Note: the PDK is modified. The flow below ran on IHP SG13G2 with a modified .lib file, in which the cells' delays, pin capacitances and power were randomly rescaled. The results are therefore not those of the original IHP SG13G2. The other PDK files (.lef, .gds, wire RC) are unchanged.

--- src/rtl/usb_rx_bit_decoder_if.sv ---
// -----------------------------------------------------------------------------
// usb_rx_bit_decoder_if
//
// Groups the signals between the USB receive bit decoder and its neighbours:
// the receive control FSM, the line synchronizers and the 8-bit shift register.
//
// Signals:
//   rcving        ctrl  -> dec  high while a packet is being received
//   d_plus_sync   sync  -> dec  D+ already synchronized to clk
//   d_minus_sync  sync  -> dec  D- already synchronized to clk
//   d_orig        dec   -> sreg decoded data bit, held between bits
//   shift_enable  dec   -> sreg one-cycle pulse: shift d_orig in
//   byte_received dec   -> ctrl one-cycle pulse: shift register holds a byte
//   eop           dec   -> ctrl one-cycle pulse: SE0 seen at a sample point
//   stuff_error   dec   -> ctrl one-cycle pulse: stuffed bit was not a 0
//
// Modports:
//   master  the environment driving the line and rcving
//   slave   the decoder itself
// -----------------------------------------------------------------------------
interface usb_rx_bit_decoder_if;
    logic rcving;
    logic d_plus_sync;
    logic d_minus_sync;
    logic d_orig;
    logic shift_enable;
    logic byte_received;
    logic eop;
    logic stuff_error;

    modport master (
        output rcving, d_plus_sync, d_minus_sync,
        input  d_orig, shift_enable, byte_received, eop, stuff_error
    );

    modport slave (
        input  rcving, d_plus_sync, d_minus_sync,
        output d_orig, shift_enable, byte_received, eop, stuff_error
    );
endinterface

--- src/rtl/usb_rx_bit_decoder.sv ---
// -----------------------------------------------------------------------------
// usb_rx_bit_decoder
//
// Front end of the USB receive path. Recovers bit timing from the synchronized
// D+ line, NRZI-decodes the sampled bits, strips stuffed bits and feeds the
// LSB-first receive shift register. Reports byte completion, end-of-packet
// (SE0) and bit-stuff violations to the receive control FSM.
//
// Parameters:
//   CLKS_PER_BIT  system clocks per USB bit period
//   SAMPLE_POINT  bit-timer value at which the line is sampled
//   MAX_ONES      consecutive decoded 1s after which a stuffed 0 follows
//
// Ports:
//   clk    system clock, rising edge
//   n_rst  asynchronous active-low reset
//   bus    usb_rx_bit_decoder_if.slave (line inputs, rcving, decoder outputs)
// -----------------------------------------------------------------------------
module usb_rx_bit_decoder #(
    parameter int CLKS_PER_BIT = 8,
    parameter int SAMPLE_POINT = 3,
    parameter int MAX_ONES     = 6
) (
    input  logic                  clk,
    input  logic                  n_rst,
    usb_rx_bit_decoder_if.slave   bus
);

    localparam int TW = (CLKS_PER_BIT > 2) ? $clog2(CLKS_PER_BIT) : 1;
    localparam int OW = $clog2(MAX_ONES + 1);

    localparam logic [TW-1:0] TIMER_LAST = TW'(CLKS_PER_BIT - 1);
    localparam logic [TW-1:0] TIMER_SMP  = TW'(SAMPLE_POINT);
    localparam logic [OW-1:0] ONES_MAX   = OW'(MAX_ONES);

    // Registered state
    logic [TW-1:0] timer;
    logic          prev_dp;
    logic          prev_raw;
    logic [OW-1:0] ones_cnt;
    logic [2:0]    bit_cnt;
    logic          byte_done;   // 8th bit is being shifted this cycle

    // Next-state values
    logic [TW-1:0] timer_next;
    logic          prev_raw_next;
    logic [OW-1:0] ones_cnt_next;
    logic [2:0]    bit_cnt_next;
    logic          byte_done_next;
    logic          d_orig_next;
    logic          shift_next;
    logic          eop_next;
    logic          stuff_err_next;

    logic line_edge;
    logic sample;
    logic se0;
    logic bit_val;

    assign line_edge = (bus.d_plus_sync != prev_dp);
    assign sample    = (timer == TIMER_SMP);
    assign se0       = ~bus.d_plus_sync & ~bus.d_minus_sync;
    // NRZI: no transition since the previous sample decodes as 1.
    assign bit_val   = (bus.d_plus_sync == prev_raw);

    // NOTE: every variable gets a default before any branch, so no path can
    // leave it unassigned and infer a latch.
    always_comb begin
        // Any D+ transition re-aligns the timer; otherwise it free-runs so long
        // runs of 1s (no transitions) are still sampled once per bit period.
        if (line_edge || timer == TIMER_LAST) begin
            timer_next = '0;
        end else begin
            timer_next = timer + 1'b1;
        end

        prev_raw_next  = prev_raw;
        ones_cnt_next  = ones_cnt;
        bit_cnt_next   = bit_cnt;
        byte_done_next = 1'b0;
        d_orig_next    = bus.d_orig;
        shift_next     = 1'b0;
        eop_next       = 1'b0;
        stuff_err_next = 1'b0;

        if (sample) begin
            if (se0) begin
                // End of packet: the next packet decodes relative to J.
                eop_next      = 1'b1;
                bit_cnt_next  = '0;
                ones_cnt_next = '0;
                prev_raw_next = 1'b1;
            end else begin
                prev_raw_next = bus.d_plus_sync;
                if (ones_cnt == ONES_MAX) begin
                    // Stuffed position: dropped, and must have been a 0.
                    ones_cnt_next  = '0;
                    stuff_err_next = bit_val;
                end else begin
                    shift_next     = 1'b1;
                    d_orig_next    = bit_val;
                    ones_cnt_next  = bit_val ? ones_cnt + 1'b1 : '0;
                    bit_cnt_next   = bit_cnt + 3'd1;
                    byte_done_next = (bit_cnt == 3'd7);
                end
            end
        end
    end

    // NOTE: sequential state uses non-blocking assignments only, so every
    // register samples the pre-edge values regardless of statement order.
    always_ff @(posedge clk or negedge n_rst) begin
        if (!n_rst) begin
            timer             <= '0;
            prev_dp           <= 1'b1;
            prev_raw          <= 1'b1;
            ones_cnt          <= '0;
            bit_cnt           <= '0;
            byte_done         <= 1'b0;
            bus.d_orig        <= 1'b1;
            bus.shift_enable  <= 1'b0;
            bus.byte_received <= 1'b0;
            bus.eop           <= 1'b0;
            bus.stuff_error   <= 1'b0;
        end else if (!bus.rcving) begin
            // Idle: park everything at reset values; a partial byte is lost.
            timer             <= '0;
            prev_dp           <= 1'b1;
            prev_raw          <= 1'b1;
            ones_cnt          <= '0;
            bit_cnt           <= '0;
            byte_done         <= 1'b0;
            bus.d_orig        <= 1'b1;
            bus.shift_enable  <= 1'b0;
            bus.byte_received <= 1'b0;
            bus.eop           <= 1'b0;
            bus.stuff_error   <= 1'b0;
        end else begin
            timer             <= timer_next;
            prev_dp           <= bus.d_plus_sync;
            prev_raw          <= prev_raw_next;
            ones_cnt          <= ones_cnt_next;
            bit_cnt           <= bit_cnt_next;
            byte_done         <= byte_done_next;
            bus.d_orig        <= d_orig_next;
            bus.shift_enable  <= shift_next;
            // One cycle after the 8th shift, when the register holds the byte.
            bus.byte_received <= byte_done;
            bus.eop           <= eop_next;
            bus.stuff_error   <= stuff_err_next;
        end
    end

endmodule

--- src/flat_wrapper.sv ---
// flat-port wrapper written by rule: the top's interface ports become plain ports
module usb_rx_bit_decoder_flat 
#(
    parameter int CLKS_PER_BIT = 8,
    parameter int SAMPLE_POINT = 3,
    parameter int MAX_ONES     = 6
)
  (clk, n_rst, bus_rcving, bus_d_plus_sync, bus_d_minus_sync, bus_d_orig, bus_shift_enable, bus_byte_received, bus_eop, bus_stuff_error);
  usb_rx_bit_decoder_if bus_i ();
  input  logic clk;
  input  logic n_rst;
  input wire logic [$bits(bus_i.rcving)-1:0] bus_rcving;
  input wire logic [$bits(bus_i.d_plus_sync)-1:0] bus_d_plus_sync;
  input wire logic [$bits(bus_i.d_minus_sync)-1:0] bus_d_minus_sync;
  output wire logic [$bits(bus_i.d_orig)-1:0] bus_d_orig;
  output wire logic [$bits(bus_i.shift_enable)-1:0] bus_shift_enable;
  output wire logic [$bits(bus_i.byte_received)-1:0] bus_byte_received;
  output wire logic [$bits(bus_i.eop)-1:0] bus_eop;
  output wire logic [$bits(bus_i.stuff_error)-1:0] bus_stuff_error;
  assign bus_i.rcving = bus_rcving;
  assign bus_i.d_plus_sync = bus_d_plus_sync;
  assign bus_i.d_minus_sync = bus_d_minus_sync;
  assign bus_d_orig = bus_i.d_orig;
  assign bus_shift_enable = bus_i.shift_enable;
  assign bus_byte_received = bus_i.byte_received;
  assign bus_eop = bus_i.eop;
  assign bus_stuff_error = bus_i.stuff_error;
  usb_rx_bit_decoder #(.CLKS_PER_BIT(CLKS_PER_BIT), .SAMPLE_POINT(SAMPLE_POINT), .MAX_ONES(MAX_ONES)) u_core (.clk(clk), .n_rst(n_rst), .bus(bus_i));
endmodule
--- config.mk ---
export PLATFORM = ihp-sg13g2
export DESIGN_NAME = usb_rx_bit_decoder_flat
export DESIGN_NICKNAME = d
export VERILOG_FILES = /design/src/rtl/usb_rx_bit_decoder_if.sv /design/src/rtl/usb_rx_bit_decoder.sv /design/src/flat_wrapper.sv
export SDC_FILE = /design/constraint.sdc
export NUM_CORES = 1
export LEC_CHECK = 0
export ABC_AREA = 1
export ABC_CLOCK_PERIOD_IN_PS = 1300
export BUFFER_PORTS_ARGS = -buffer_cell sg13g2_buf_2
export CAP_MARGIN = 20
export CORE_MARGIN = 20
export CORE_UTILIZATION = 30
export CTS_BUF_LIST = sg13g2_buf_16
export CTS_CLUSTER_DIAMETER = 40
export DETAILED_ROUTE_END_ITERATION = 12
export LIB_FILES = /design/modified/sg13g2_stdcell_typ_1p20V_25C.lib
export PLACE_DENSITY = 0.59
export SLEW_MARGIN = 25
export SYNTH_ARGS = -nofsm -noshare
export SYNTH_HDL_FRONTEND = slang
export SYNTH_SLANG_ARGS = --single-unit
--- constraint.sdc ---
create_clock -name clk -period 1.3 [get_ports clk]
set_clock_uncertainty 0.1 [all_clocks]
set_input_delay 0.195 -clock clk [delete_from_list [all_inputs] [get_ports clk]]
set_output_delay 0.195 -clock clk [all_outputs]
set_load 0.01 [all_outputs]
--- ihp-sg13g2_excerpts/config.mk ---
# From ihp-sg13g2/config.mk (excerpt)
# The design's config.mk overrides what is set with ?=.
export DONT_USE_CELLS += \
sg13g2_lgcp_1 \
sg13g2_sighold \
sg13g2_slgcp_1 \
sg13g2_dfrbp_2
export CORE_MARGIN ?= 17.5
export PLACE_DENSITY ?= 0.65
export MIN_ROUTING_LAYER    ?= Metal2
export MAX_ROUTING_LAYER    ?= Metal5
--- ihp-sg13g2_excerpts/tech.lef ---
# From ihp-sg13g2/lef/sg13g2_tech.lef (excerpt)
LAYER Metal1
  TYPE ROUTING ;
  DIRECTION HORIZONTAL ;
  PITCH 0.42 ;
  WIDTH 0.16 ;
END Metal1
LAYER Metal2
  TYPE ROUTING ;
  DIRECTION VERTICAL ;
  PITCH 0.48 ;
  WIDTH 0.20 ;
END Metal2
LAYER Metal3
  TYPE ROUTING ;
  DIRECTION HORIZONTAL ;
  PITCH 0.42 ;
  WIDTH 0.20 ;
END Metal3
LAYER Metal4
  TYPE ROUTING ;
  DIRECTION VERTICAL ;
  PITCH 0.48 ;
  WIDTH 0.20 ;
END Metal4
LAYER Metal5
  TYPE ROUTING ;
  DIRECTION HORIZONTAL ;
  PITCH 0.42 ;
  WIDTH 0.20 ;
END Metal5
# From ihp-sg13g2/lef/sg13g2_stdcell.lef (excerpt)
SITE CoreSite
  CLASS CORE ;
  SIZE 0.48 BY 3.78 ;
END CoreSite
--- ihp-sg13g2_excerpts/setRC.tcl ---
# From ihp-sg13g2/setRC.tcl (excerpt)
# Resistance in kohm and capacitance in pF, per um of wire. Final timing uses extracted values instead.
set_layer_rc -layer Metal2 -resistance 2.53519E-03 -capacitance 1.69121E-04
set_layer_rc -layer Metal3 -resistance 1.54329E-03 -capacitance 1.82832E-04
set_layer_rc -layer Metal4 -resistance 6.31424E-04 -capacitance 1.66454E-04
set_layer_rc -layer Metal5 -resistance 6.84051E-04 -capacitance 8.57431E-05
set_wire_rc -signal -resistance 2.07259E-03 -capacitance 1.73072E-04
set_wire_rc -clock -resistance 2.48603E-03 -capacitance 1.44812E-04
--- ihp-sg13g2_excerpts/modified/cells.lib ---
/* Modified .lib (not the original IHP SG13G2 values) */
/* An excerpt, not the whole library; the values are the modified ones that the flow read. Cells:
   for some kinds of gate, the type with the most instances after synthesis of run 1. It also covers
   part of the worst setup path after synthesis of run 1. Delay tables are given for some arcs of
   that path, cut to the rows and columns near its slews and loads. Where several tables fit an
   arc's edges, the slowest sets its delay; tables that set no delay on this path are left out. The
   other tables are samples, cut to their first index points. Everything else is left out. */
/* /design/modified/sg13g2_stdcell_typ_1p20V_25C.lib (modified) */
library (sg13g2_stdcell_typ_1p20V_25C) {
  delay_model : table_lookup;
  capacitive_load_unit (1,pf);
  leakage_power_unit : "1pW";
  time_unit : "1ns";
  voltage_unit : "1V";
  nom_voltage : 1.2;
  power_lut_template (POWER_7x7ds1) {
    variable_1 : input_transition_time;
    variable_2 : total_output_net_capacitance;
  }
  lu_table_template (TIMING_DELAY_7x7ds1) {
    variable_1 : input_net_transition;
    variable_2 : total_output_net_capacitance;
  }
  power_lut_template (passive_POWER_7x1ds1) {
    variable_1 : input_transition_time;
  }
  cell (sg13g2_a21oi_1) {
    area : 9.072;
    cell_leakage_power : 52.6594;
    pin (Y) {
      direction : "output";
      function : "!((A1*A2)+B1)";
      max_capacitance : 0.3;
      timing () {
        related_pin : "A1";
        timing_sense : negative_unate;
        timing_type : combinational;
        cell_rise (TIMING_DELAY_7x7ds1) {
          index_1 ("0.0186, 0.0966");
          index_2 ("0.001, 0.0234");
          values ( \
            "0.0450338, 0.171555", \
            "0.0697419, 0.202716" \
          );
        }
      }
    }
    pin (A1) {
      direction : "input";
      capacitance : 0.0029235;
    }
    pin (A2) {
      direction : "input";
      capacitance : 0.00295801;
    }
    pin (B1) {
      direction : "input";
      capacitance : 0.00279194;
    }
  }
  cell (sg13g2_and2_1) {
    area : 9.072;
    cell_leakage_power : 68.805;
    pin (X) {
      direction : "output";
      function : "(A*B)";
      max_capacitance : 0.3;
      timing () {
        related_pin : "A";
        timing_sense : positive_unate;
        timing_type : combinational;
        cell_rise (TIMING_DELAY_7x7ds1) {
          index_1 ("0.0186, 0.0966, 0.174");
          index_2 ("0.001, 0.0234");
          values ( \
            "0.0603307, 0.122925", \
            "0.0896234, 0.153103", \
            "0.108846, 0.173077" \
          );
        }
      }
    }
    pin (A) {
      direction : "input";
      capacitance : 0.00244086;
    }
    pin (B) {
      direction : "input";
      capacitance : 0.00243468;
    }
  }
  cell (sg13g2_buf_8) {
    area : 23.5872;
    cell_leakage_power : 332.491;
    pin (X) {
      direction : "output";
      function : "A";
      max_capacitance : 2.4;
      timing () {
        related_pin : "A";
        timing_sense : positive_unate;
        timing_type : combinational;
        cell_rise (TIMING_DELAY_7x7ds1) {
          index_1 ("0.0186, 0.0966");
          index_2 ("0.001, 0.1872");
          values ( \
            "0.069838, 0.160889", \
            "0.117098, 0.209619" \
          );
        }
      }
    }
    pin (A) {
      direction : "input";
      capacitance : 0.00728091;
    }
  }
  cell (sg13g2_dfrbpq_1) {
    area : 48.9888;
    cell_leakage_power : 224.627;
    pin (Q) {
      direction : "output";
      function : "IQ";
      max_capacitance : 0.3;
      timing () {
        related_pin : "CLK";
        timing_sense : non_unate;
        timing_type : rising_edge;
        cell_fall (TIMING_DELAY_7x7ds1) {
          index_1 ("0.0186, 0.0966, 0.174");
          index_2 ("0.001, 0.0234");
          values ( \
            "0.180513, 0.244668", \
            "0.224516, 0.288818", \
            "0.254097, 0.318365" \
          );
        }
      }
    }
    pin (CLK) {
      direction : "input";
      capacitance : 0.00274198;
      internal_power () {
        rise_power (passive_POWER_7x1ds1) {
          index_1 ("0.0186, 0.0966, 0.174");
          values ( \
            "0.019111, 0.0184427, 0.0184883" \
          );
        }
      }
    }
    pin (D) {
      direction : "input";
      capacitance : 0.00140542;
    }
    pin (RESET_B) {
      direction : "input";
      capacitance : 0.00503579;
    }
    ff (IQ,IQN) {
      clear : "RESET_B'";
      clocked_on : "CLK";
      next_state : "D";
    }
  }
  cell (sg13g2_inv_1) {
    area : 5.4432;
    cell_leakage_power : 28.3514;
    pin (Y) {
      direction : "output";
      function : "!(A)";
      max_capacitance : 0.3;
    }
    pin (A) {
      direction : "input";
      capacitance : 0.00226529;
    }
  }
  cell (sg13g2_inv_4) {
    area : 10.8864;
    pin (Y) {
      direction : "output";
      function : "!(A)";
      max_capacitance : 1.2;
      timing () {
        related_pin : "A";
        timing_sense : negative_unate;
        timing_type : combinational;
        cell_rise (TIMING_DELAY_7x7ds1) {
          index_1 ("0.0186, 0.0966");
          index_2 ("0.001, 0.0936, 0.156");
          values ( \
            "0.0215559, 0.108888, 0.164883", \
            "0.0400751, 0.163603, 0.221764" \
          );
        }
      }
    }
    pin (A) {
      direction : "input";
      capacitance : 0.00886467;
    }
  }
  cell (sg13g2_nand2_1) {
    area : 7.2576;
    cell_leakage_power : 37.373;
    pin (Y) {
      direction : "output";
      function : "!(A*B)";
      max_capacitance : 0.3;
      timing () {
        related_pin : "A";
        timing_sense : negative_unate;
        timing_type : combinational;
        cell_fall (TIMING_DELAY_7x7ds1) {
          index_1 ("0.174, 0.3294");
          index_2 ("0.001, 0.0234");
          values ( \
            "0.0953704, 0.291737", \
            "0.120834, 0.372875" \
          );
        }
      }
      internal_power () {
        related_pin : "B";
        rise_power (POWER_7x7ds1) {
          index_1 ("0.0186, 0.0966");
          index_2 ("0.001, 0.0234, 0.039");
          values ( \
            "0.00354858, 0.00381698, 0.00377208", \
            "0.00327106, 0.00356933, 0.00357879" \
          );
        }
      }
    }
    pin (A) {
      direction : "input";
      capacitance : 0.00242418;
    }
    pin (B) {
      direction : "input";
      capacitance : 0.00250162;
    }
  }
  cell (sg13g2_nand3_1) {
    area : 9.072;
    pin (Y) {
      direction : "output";
      function : "!(A*B*C)";
      max_capacitance : 0.3;
      timing () {
        related_pin : "A";
        timing_sense : negative_unate;
        timing_type : combinational;
        cell_fall (TIMING_DELAY_7x7ds1) {
          index_1 ("0.0186, 0.0966, 0.174");
          index_2 ("0.001, 0.0234, 0.039");
          values ( \
            "0.0636979, 0.261352, 0.396294", \
            "0.10066, 0.314767, 0.450477", \
            "0.124168, 0.365877, 0.504272" \
          );
        }
      }
    }
    pin (A) {
      direction : "input";
      capacitance : 0.00241901;
    }
    pin (B) {
      direction : "input";
      capacitance : 0.00252797;
    }
    pin (C) {
      direction : "input";
      capacitance : 0.0025025;
    }
  }
  cell (sg13g2_nor2_1) {
    area : 7.2576;
    cell_leakage_power : 64.6803;
    pin (Y) {
      direction : "output";
      function : "!(A+B)";
      max_capacitance : 0.3;
      timing () {
        related_pin : "A";
        timing_sense : negative_unate;
        timing_type : combinational;
        cell_rise (TIMING_DELAY_7x7ds1) {
          index_1 ("0.0186, 0.0966, 0.174");
          index_2 ("0.001, 0.0234, 0.039");
          values ( \
            "0.0650192, 0.268021, 0.407179", \
            "0.101696, 0.316262, 0.455888", \
            "0.121625, 0.358354, 0.49976" \
          );
        }
      }
    }
    pin (A) {
      direction : "input";
      capacitance : 0.00349678;
    }
    pin (B) {
      direction : "input";
      capacitance : 0.00335692;
    }
  }
  cell (sg13g2_o21ai_1) {
    area : 9.072;
    cell_leakage_power : 78.5168;
    pin (Y) {
      direction : "output";
      function : "!((A1+A2)*B1)";
      max_capacitance : 0.3;
      timing () {
        related_pin : "A2";
        timing_sense : negative_unate;
        timing_type : combinational;
        cell_rise (TIMING_DELAY_7x7ds1) {
          index_1 ("0.0186, 0.0966, 0.174, 0.3294");
          index_2 ("0.001, 0.0234");
          values ( \
            "0.0532203, 0.196891", \
            "0.0799866, 0.229313", \
            "0.0987732, 0.260983", \
            "0.125877, 0.319858" \
          );
        }
      }
      timing () {
        related_pin : "B1";
        timing_sense : negative_unate;
        timing_type : combinational;
        when : "(!A1 * A2)";
        cell_rise (TIMING_DELAY_7x7ds1) {
          index_1 ("0.0186, 0.0966");
          index_2 ("0.001, 0.0234");
          values ( \
            "0.0238523, 0.0945153", \
            "0.0454927, 0.134003" \
          );
        }
      }
      internal_power () {
        related_pin : "B1";
        rise_power (POWER_7x7ds1) {
          index_1 ("0.0186, 0.0966");
          index_2 ("0.001, 0.0234");
          values ( \
            "0.00321062, 0.00418424", \
            "0.00291987, 0.00373678" \
          );
        }
      }
    }
    pin (A1) {
      direction : "input";
      capacitance : 0.00273096;
    }
    pin (A2) {
      direction : "input";
      capacitance : 0.00270589;
    }
    pin (B1) {
      direction : "input";
      capacitance : 0.0025998;
    }
  }
}
Results with the modified .lib:
Cells and area after synthesis of run 1, for the excerpt's cell types
- cells by type (cell type ; count ; total area (um^2)):
    dfrbpq_1 ; 17 ; 832.8
    nand2_1 ; 15 ; 108.9
    o21ai_1 ; 11 ; 99.8
    a21oi_1 ; 10 ; 90.7
    inv_1 ; 9 ; 49.0
    nor2_1 ; 8 ; 58.1
    nand3_1 ; 5 ; 45.4
    and2_1 ; 3 ; 27.2
    buf_8 ; 1 ; 23.6
    inv_4 ; 1 ; 10.9
    types not in the excerpt (6) ; 8 ; 76.2
    total ; 88 ; 1422.5

Cell delays on the worst setup path before layout of run 1
OpenSTA, ideal clock, no wires.
- path type: register to register
- launch clock arrival: 0.0000 ns
- arc by arc (cell type ; timing arc ; transitions ; input slew (ns) ; load capacitance (pF) ; cell delay (ns)):
    dfrbpq_1 ; CLK->Q ; rise->fall ; 0.0000 ; 0.0164 ; 0.2142
    inv_4 ; A->Y ; fall->rise ; 0.0687 ; 0.0050 ; 0.0383
    nand3_1 ; A->Y ; rise->fall ; 0.0286 ; 0.0109 ; 0.1568
    o21ai_1 ; A2->Y ; fall->rise ; 0.1676 ; 0.0158 ; 0.2037
    nand2_1 ; A->Y ; rise->fall ; 0.1842 ; 0.0025 ; 0.1107
    o21ai_1 ; B1->Y ; fall->rise ; 0.0812 ; 0.0014 ; 0.0427
- arrival: 0.7663 ns
- required time: 1.0514 ns
- setup slack: 0.2852 ns

Results with the modified .lib:
==> run metrics, run 1 <==
std cell rows 17; unrepaired setup endpoints after global routing false; gr ovfl total 0; Startpoint Class register; most frequent CP cell o21ai_1; Post-DRT Antenna Nets 0; area leader, netlist dfrbpq_1; clk root buf buf_16; final hold slack about 0.13 ns; placed cell count 99; final weighted congestion in routability-driven placement ~0.51; DR DRC count 0; r2r endpoint u_core.bit_cnt[1]$_DFFE_PN0P_; Worst Reg-to-Reg Cells 5; H-tree Lvls 2; Synth top cells by count dfrbpq_1 (17), nand2_1 (15), o21ai_1 (11); Synth-to-Final Area Change 22.6%; Compound-Gate Fraction of Synth Area around 13%; crit-path cells inv_4, nand3_1, o21ai_1, nand2_1, o21ai_1; Post-Syn Area around 0.0014 mm²; routed via count around 580; DP Wirelength 1550 µm; per-cell routed wire length ~18 µm; largest net degree at the start of global routing 9; Hold Fails Final Rpt 0; Synth Register Bits 17; clock sink total 17; Setup Viol. Count Final 0; multi-input logic area just under 500 µm²; height of the die 109 µm; GRT Overall Usage between 2 and 3%; hold buffers post-CTS 0; first-pass GRT wire length 3430 µm; hold path start bus_rcving; Metal4 wire length 0 µm; proportion of layout cells with a drive suffix above 1 ~17%; post-synthesis mux area share 0%; Initial DRC Count 45; PostCTS Resize Cnt 0; HP Class input port to register; post-synthesis sequential area ratio approximately three fifths; Pwr per Cell Area approximately 1400 mW/mm²; hold path endpoint u_core.bus.byte_received$_DFF_PN0_; status finished, final reports clean; Core ar. 0.00441 mm²; DRT Metal2 WL between 1000 and 1500 µm; routed wl Metal3 ~880 µm; top cells by area, synth dfrbpq_1 (59%), nand2_1 (7.7%), o21ai_1 (7.0%); postcts setup bufs 0; Setup crit end kind register; reg-to-reg startpoint u_core.ones_cnt[0]$_DFFE_PN0P_; nets@finish 111; Yosys warnings 1; Final Max Tran Viols 0; CP Class register to register; final worst-path setup slack between 0.1 and 0.15 ns; dpl ws approximately 0.16 ns; CP max FO 6; WP data arrival between 1 and 1.5 ns; CP Buf/Inv Count 1; Req. time, crit path ~1.2 ns; Final Power between 2 and 2.5 mW; post-synthesis xor/xnor area fraction 0%; # fillers 280; Reg area 833 µm²; vias in the first global route between 500 and 600; Worst Max-Slew Pin Slew ~0.22 ns; setup total negative slack 0 ns; clock buffer depth 2; Via-to-Cell Ratio between 5 and 6; Max transition margin 91.1%; # diodes 0; CTS tree built; setup slack, reg-to-reg about 0.15 ns; fin cells 107; crit share post-route 88.8%; PortBufs 9; Worst-Skew Late Latency between 0.15 and 0.2 ns; Slowest cell on crit path o21ai_1; VDD IR max between 2 and 3 mV; Fmax approximately 870 MHz; max-fanout violation count 0; DIE AREA approximately 0.012 mm²; Hold Path Cell Cnt 2; Top FF cell, synth dfrbpq_1; initial antenna violation count 0; count leader, synth dfrbpq_1; Syn Area/Cell 16.2 µm²; Largest stage delay, worst path about 0.25 ns; top cell family by delay on the critical path simple AND/OR/NAND/NOR gates; clock period minus worst slack around 1.2 ns; Die X 109 µm; Post-Syn Instances 88; Well Taps 0; top cell type's share of synthesized area approximately three fifths; Initial DRT Pass Iterations 3; Leakage Power around 120 nW; CTS clk-pin slew, worst paths around 0.030 ns; largest family of logic cells by synthesized area simple AND/OR/NAND/NOR gates; Maximum Capacitance Violations 0; syn_nets 93; initial core utilization 32.3%; post-synth cell types 16; final wirelength roughly 1900 µm; simple-gate area share of the yosys netlist roughly 20%; IO Pins 10; CTS Buf Count 5
how the worst max path moves through the flow:
stage / endpoint / start / slack (ns) / depth (start not counted)
final: u_core.bit_cnt[1]$_DFFE_PN0P_ / u_core.ones_cnt[0]$_DFFE_PN0P_ / 0.15 / 5
after global placement: u_core.byte_done$_DFF_PN0_ / bus_d_plus_sync / 0.15 / 5
after CTS: u_core.bit_cnt[1]$_DFFE_PN0P_ / u_core.ones_cnt[0]$_DFFE_PN0P_ / 0.15 / 5
after global routing: u_core.bit_cnt[1]$_DFFE_PN0P_ / u_core.ones_cnt[0]$_DFFE_PN0P_ / 0.002 / 5
after floorplan: u_core.bit_cnt[2]$_DFFE_PN0P_ / u_core.ones_cnt[0]$_DFFE_PN0P_ / 0.29 / 5
after detailed placement: u_core.byte_done$_DFF_PN0_ / bus_d_plus_sync / 0.16 / 5
registers in the layout (all words and copies together), names as in the netlist:
| name | cells |
|---|---|
| u_core.bit_cnt | 3 |
| u_core.ones_cnt | 3 |
| u_core.timer | 3 |
| u_core.bus.byte_received | 1 |
| u_core.bus.d_orig | 1 |
| u_core.bus.eop | 1 |
| u_core.bus.shift_enable | 1 |
| u_core.bus.stuff_error | 1 |
| u_core.byte_done | 1 |
| u_core.prev_dp | 1 |
| u_core.prev_raw | 1 |
logic make-up after synthesis:
logic type | after synthesis
AND/OR/NAND/NOR | 36
AO/OA/AOI/OAI | 21
buffers and inverters | 14
flip-flops | 17
final cells by class:
class,count,area share [%]
Inverter,12,4.27
Clock inverter,3,0.937
Clock buffer,5,13.0
Sequential cell,17,47.8
Multi-Input combinational cell,57,27.7
Timing Repair Buffer,13,6.35
where the power goes:
group          total [mW]  internal [mW]  switching (mW)
Clock                1.10          0.933           0.165
Combinational      0.0660         0.0318          0.0343
Sequential           1.29           1.27          0.0120
Total                2.45           2.24           0.212
metal layers:
| layer | up-vias | part of all wire (%) | track usage (%) |
|---|---|---|---|
| Metal1 | 340 | - | - |
| Metal2 | 238 | 55 | 6.52 |
| Metal3 | 0 | 45 | 4.12 |
| Metal4 | 0 | 0 | 0 |
| Metal5 | - | 0 | 0 |
placed cells by master (no fill, tap or decap):
cell,n
a21oi_1,10
and2_1,3
buf_1,4
buf_16,5
buf_2,9
dfrbpq_1,17
inv_1,12
inv_2,2
inv_4,1
nand2_1,15
nand2_2,1
nand3_1,5
nand3b_1,1
nor2_1,8
nor3_1,2
nor4_1,1
o21ai_1,11
per-stage QoR:
stage / utilization, % / area, µm²
3_5_place_dp: 34.0 / 1500
4_1_cts: 39.5 / 1740
6_report: 39.5 / 1740
5_1_grt: 39.5 / 1740
2_1_floorplan: - / 1420
3_3_place_gp: 34.0 / 1500
Note: power is estimated with default switching activity, not from simulation.
==> run 2: changes to the inputs <==
Settings changed: CORE_AREA set to 20 20 83 86, CORE_MARGIN 20 to not set, CORE_UTILIZATION 30 to not set, DIE_AREA set to 0 0 103 106, PLACE_DENSITY 0.59 to 0.67, RECOVER_POWER set to 25.
Results with the modified .lib:
==> run 2 against run 1 <==
Non-clock buffer count increased by 3. Clock power is essentially flat. Total power is 0.33% higher. Routed wire length rose by 13%. Setup slack worse by 0.043 ns. Critical endpoint is now u_core.bit_cnt[0]$_DFFE_PN0P_. Sequential power is essentially flat.
==> run metrics, run 2 (same netlist as run 1, synthesis figures left out) <==
CTS clk-pin slew, worst paths 0.03 ns (about the same); DR DRC count 0 (unchanged); final hold slack 0.145 ns (was 0.129 ns); global routing usage on Metal2 8.46% (was 6.52%); placed cell count 97 (was 99); most frequent CP cell o21ai_1 (unchanged); Via-to-Cell Ratio 5.38 (was 5.40); # diodes 0 (unchanged); fin cells 110 (was 107); Well Taps 0 (unchanged); H-tree Lvls 2 (unchanged); VDD IR max 4.43 mV (was 2.62 mV); std cell rows 16 (was 17); status finished, final reports clean (unchanged); DRT Metal2 WL 1190 µm (was 1070 µm); setup slack, reg-to-reg 0.10 ns (was 0.15 ns); hold buffers post-CTS 0 (unchanged); initial core utilization 37.7% (was 32.3%); Die X 103 µm (was 109 µm); vias in the first global route 601 (was 596); reg-to-reg startpoint u_core.ones_cnt[0]$_DFFE_PN0P_ (unchanged); Initial DRC Count 46 (was 45); DP Wirelength 1580 µm (was 1550 µm); CP max FO 6 (unchanged); max-fanout violation count 0 (unchanged); Max transition margin 89.8% (was 91.1%); crit share post-route 92.2% (was 88.8%); proportion of layout cells with a drive suffix above 1 14.5% (was 16.8%); Fmax 834 MHz (was 866 MHz); clk root buf buf_16 (unchanged); Hold Fails Final Rpt 0 (unchanged); Metal4 wire length 46 µm (was 0 µm); Hold Path Cell Cnt 2 (unchanged); WP data arrival 1.13 ns (was 1.07 ns); gr ovfl total 0 (unchanged); # fillers 226 (was 280); clock period minus worst slack 1.20 ns (was 1.15 ns); GRT Overall Usage 3.37% (was 2.59%); hold path start bus_d_minus_sync (was bus_rcving); Final Max Tran Viols 0 (unchanged); Final Util 46.7% (was 39.5%); commonest non-fill, non-tap cell in the layout dfrbpq_1 (unchanged); leading cell types in the layout, fill and taps excluded dfrbpq_1 (17), nand2_1 (15), inv_1 (12) (unchanged); Synth-to-Final Area Change 23.9% (was 22.6%); Slowest cell on crit path o21ai_1 (unchanged); clock buffer depth 2 (unchanged); Worst-Skew Late Latency 0.16 ns (about the same); Top Usage Layer GRT Metal2 (unchanged); Metal4 usage 0% (unchanged); routed wl Metal3 958 µm (was 876 µm); Worst Reg-to-Reg Cells 5 (unchanged); Core ar. 0.00377 mm² (was 0.00441 mm²); setup total negative slack 0 ns (unchanged); Startpoint Class register (unchanged); first-pass GRT wire length 3580 µm (was 3430 µm); DIE AREA 0.0109 mm² (was 0.0119 mm²); routed via count 592 (was 578); crit-path cells inv_4, nand3_1, o21ai_1, buf_1, o21ai_1 (was inv_4, nand3_1, o21ai_1, nand2_1, o21ai_1); height of the die 106 µm (was 109 µm); r2r endpoint u_core.bit_cnt[0]$_DFFE_PN0P_ (was u_core.bit_cnt[1]$_DFFE_PN0P_); PortBufs 9 (unchanged); Setup Viol. Count Final 0 (unchanged); clock sink total 17 (unchanged); Metal3 GRT Util 5.46% (was 4.12%); Pwr per Cell Area 1400 mW/mm² (was 1410 mW/mm²); Final Power 2.46 mW (was 2.45 mW); nets@finish 114 (was 111); Req. time, crit path 1.23 ns (was 1.21 ns); hold path endpoint u_core.bus.eop$_DFF_PN0_ (was u_core.bus.byte_received$_DFF_PN0_); Initial DRT Pass Iterations 4 (was 3); per-cell routed wire length 20.0 µm (was 18.2 µm); IO Pins 10 (unchanged); final weighted congestion in routability-driven placement 0.460 (was 0.506); top cell family by delay on the critical path compound AO/OA/AOI/OAI gates (was simple AND/OR/NAND/NOR gates); Post-DRT Antenna Nets 0 (unchanged); top flop regs u_core.bit_cnt (3), u_core.ones_cnt (3), u_core.timer (3) (unchanged); final wirelength 2200 µm (was 1950 µm); CP Buf/Inv Count 2 (was 1); CTS Buf Count 5 (unchanged); initial antenna violation count 0 (unchanged); CTS tree built (unchanged); HP Class input port to register (unchanged); Setup crit end kind register (unchanged); Maximum Capacitance Violations 0 (unchanged); largest net degree at the start of global routing 9 (unchanged); CP Class register to register (unchanged); Largest stage delay, worst path 0.26 ns (was 0.25 ns); Leakage Power 89.5 nW (was 118 nW); Worst Max-Slew Pin Slew 0.257 ns (was 0.224 ns)
run 2: area by class of cell:
cell class / instances / area, µm² / share of cell area (%)
Sequential cell: 17 / 833 / 47.3
Clock inverter: 3 / 16.3 / 0.927
Timing Repair Buffer: 16 / 129 / 7.31
Clock buffer: 5 / 227 / 12.9
Inverter: 12 / 74.4 / 4.22
Multi-Input combinational cell: 57 / 483 / 27.4
run 2: power breakdown:
group,switching (mW),total (mW),internal (mW)
logic,0.0358,0.0690,0.0332
registers,0.0126,1.29,1.27
clock network,0.170,1.10,0.933
total,0.218,2.46,2.24
run 2: worst max path at each step:
stage | from | to | slack [ns] | cells after the start
after floorplan | u_core.ones_cnt[0]$_DFFE_PN0P_ | u_core.bit_cnt[2]$_DFFE_PN0P_ | 0.29 | 5
after global placement | u_core.timer[0]$_DFF_PN0_ | u_core.bit_cnt[1]$_DFFE_PN0P_ | 0.13 | 5
after detailed placement | u_core.timer[0]$_DFF_PN0_ | u_core.bit_cnt[0]$_DFFE_PN0P_ | 0.11 | 5
after CTS | u_core.timer[0]$_DFF_PN0_ | u_core.bit_cnt[0]$_DFFE_PN0P_ | 0.1 | 5
after global routing | u_core.ones_cnt[0]$_DFFE_PN0P_ | u_core.bit_cnt[0]$_DFFE_PN0P_ | -0.005 | 5
final | u_core.ones_cnt[0]$_DFFE_PN0P_ | u_core.bit_cnt[0]$_DFFE_PN0P_ | 0.10 | 5
run 2: stage by stage:
stage	cell area (µm²)	worst slack (ns)
final	1760	0.102
after global routing	1760	-0.00473
after CTS	1730	0.0954
after detailed placement	1490	0.109
after global placement	1490	0.128
after floorplan	1420	0.285
run 2: timing repair:
| item | 4_1_cts | 5_1_grt |
|---|---|---|
| resized for setup | 0 | 0 |
| setup endpoints to repair | 0 | 3 |
| setup buffers | 0 | 5 |
run 2: per-layer routing:
layer | up-vias | part of all wire (%)
Metal3 | 10 | 44
Metal1 | 344 | -
Metal2 | 238 | 54
Metal5 | - | 0
Metal4 | 0 | 2.1
==> run 3: changes to the inputs <==
Settings changed: PLACE_DENSITY 0.67 to not set.
Results with the modified .lib:
==> run 3 against run 2 <==
Worst hold slack got worse by 0.013 ns. Clock power hardly changed. Global-route usage is 0.44 points lower. Register-to-register slack better by 0.07 ns. Setup slack gained 0.067 ns. Non-clock buffer count fell by 4. Via count up 1.4%. Routed wire length down 12%. Clock-buffer cell count unchanged. Sequential cell count is the same. Highest routed layer unchanged.
==> run metrics, run 3 (same netlist as run 1, synthesis figures left out) <==
# diodes 0 (unchanged); Initial DRT Pass Iterations 2 (was 4); H-tree Lvls 2 (unchanged); vias in the first global route 570 (was 601); routed wl Metal3 876 µm (was 958 µm); gr ovfl total 0 (unchanged); Final Instance Area 0.00173 mm² (was 0.00176 mm²); final wirelength 1930 µm (was 2200 µm); HP Class input port to register (unchanged); P_int 2.24 mW (about the same); std cell rows 16 (unchanged); proportion of layout cells with a drive suffix above 1 16.0% (was 14.5%); Worst Max-Slew Pin Slew 0.292 ns (was 0.257 ns); PostCTS Resize Cnt 0 (unchanged); largest net degree at the start of global routing 9 (unchanged); CP Class register to register (unchanged); final weighted congestion in routability-driven placement 0.472 (was 0.460); Maximum Capacitance Violations 0 (unchanged); Setup Viol. Count Final 0 (unchanged); setup total negative slack 0 ns (unchanged); initial core utilization 37.7% (unchanged); clock sink total 17 (unchanged); nets@finish 110 (was 114); Well Taps 0 (unchanged); unrepaired setup endpoints after global routing false; post-place instance area 0.00150 mm² (was 0.00149 mm²); max-fanout violation count 0 (unchanged); Comb pwr share 2.6% (was 2.8%); hold buffers post-CTS 0 (unchanged); CP max FO 6 (unchanged); Req. time, crit path 1.22 ns (was 1.23 ns); Synth-to-Final Area Change 21.9% (was 23.9%); clock period minus worst slack 1.13 ns (was 1.20 ns); Startpoint Class register (unchanged); PortBufs 9 (unchanged); CTS clk-pin slew, worst paths 0.03 ns (about the same); Setup crit end kind register (unchanged); initial antenna violation count 0 (unchanged); GRT Overall Usage 2.93% (was 3.37%); IO Pins 10 (unchanged); Max transition margin 88.4% (was 89.8%); DRT Metal2 WL 1010 µm (was 1190 µm); CTS Buf Count 5 (unchanged); leading cell types in the layout, fill and taps excluded dfrbpq_1 (17), nand2_1 (15), inv_1 (12) (unchanged); Leakage Power 92.6 nW (was 89.5 nW); Initial DRC Count 35 (was 46); first-pass GRT wire length 3300 µm (was 3580 µm); DP Wirelength 1480 µm (was 1580 µm); Core ar. 0.00377 mm² (unchanged); DR DRC count 0 (unchanged); clk root buf buf_16 (unchanged); Final Max Tran Viols 0 (unchanged); CTS tree built (unchanged); VDD IR max 5.15 mV (was 4.43 mV); Pwr per Cell Area 1410 mW/mm² (was 1400 mW/mm²); postcts setup bufs 0 (unchanged); Seq pwr share 52.4% (was 52.3%); Switching Fraction 8.73% (was 8.88%); DIE AREA 0.0109 mm² (unchanged); Hold Fails Final Rpt 0 (unchanged); clock network power share 44.9% (about the same); dpl ws 0.163 ns (was 0.109 ns); final worst-path setup slack 0.168 ns (was 0.102 ns); top flop regs u_core.bit_cnt (3), u_core.ones_cnt (3), u_core.timer (3) (unchanged); clock buffer depth 2 (unchanged); per-cell routed wire length 18.2 µm (was 20.0 µm); Fmax 884 MHz (was 834 MHz); Post-DRT Antenna Nets 0 (unchanged); Die X 103 µm (unchanged); Worst-Skew Late Latency 0.16 ns (about the same); commonest non-fill, non-tap cell in the layout dfrbpq_1 (unchanged); net load switching power 0.214 mW (was 0.218 mW); WP data arrival 1.05 ns (was 1.13 ns); routed via count 600 (was 592); height of the die 106 µm (unchanged); Via-to-Cell Ratio 5.66 (was 5.38); status finished, final reports clean (unchanged); crit share post-route 87.1% (was 92.2%); Metal4 wire length 38 µm (was 46 µm)
## run 3: changes by cell type in the layout (fill, tap and decap cells not counted)
cell,delta
buf_1,-5
buf_2,+1
## run 3: cell type report
| type | instances | area, µm² |
|---|---|---|
| fillers | 216 | 2040 |
| flip-flops and latches | 17 | 833 |
| multi-input cells | 57 | 483 |
| clock buffers | 5 | 227 |
| repair buffers | 12 | 102 |
| inverters | 12 | 74.4 |
| clock inverters | 3 | 16.3 |
## run 3: per-stage QoR
| stage | hold slack [ns] | utilization [%] | power (mW) | instances |
|---|---|---|---|---|
| finish | 0.132 | 46.0 | 2.45 | 106 |
| global placement | 0.183 | 39.6 | 1.36 | 98 |
| global route | 0.125 | 46.0 | 2.50 | 106 |
| floorplan | 0.175 | - | 1.34 | 88 |
| detailed placement | 0.186 | 39.6 | 1.36 | 98 |
| CTS | 0.125 | 46.1 | 2.46 | 106 |
## run 3: layer usage
metal	vias up	global-route usage, %	part of all wire, %
Metal5	-	0	0
Metal4	0	0	2.0
Metal2	257	7.82	53
Metal3	8	4.41	45
Metal1	335	-	-
## run 3: worst paths after layout
path	startpoint	end	slack (ns)	cells after the start
worst min register to register	u_core.byte_done$_DFF_PN0_	u_core.bus.byte_received$_DFF_PN0_	0.19	1
worst max-delay path	u_core.ones_cnt[0]$_DFFE_PN0P_	u_core.bit_cnt[1]$_DFFE_PN0P_	0.17	5
worst max register to register	u_core.ones_cnt[0]$_DFFE_PN0P_	u_core.bit_cnt[1]$_DFFE_PN0P_	0.17	5
worst min-delay path	bus_rcving	u_core.bus.byte_received$_DFF_PN0_	0.13	2
max in group asynchronous	n_rst	u_core.timer[0]$_DFF_PN0_	0.44	2
min in group asynchronous	n_rst	u_core.byte_done$_DFF_PN0_	0.27	1
## run 3: worst max-delay path, cell delays in order, from the launching register on
cell and delay [ns]:
dfrbpq_1 0.23, inv_4 0.04, nand3_1 0.19, o21ai_1 0.25
nand2_1 0.13, o21ai_1 0.05
## run 3: power groups by stage
stage	clock [mW]	sequential, mW	combinational (mW)
3_5_place_dp	0	1.30	0.0655
6_report	1.10	1.29	0.0643
2_1_floorplan	0	1.29	0.0475
5_1_grt	1.14	1.29	0.0732
3_3_place_gp	0	1.30	0.0648
4_1_cts	1.11	1.29	0.0656
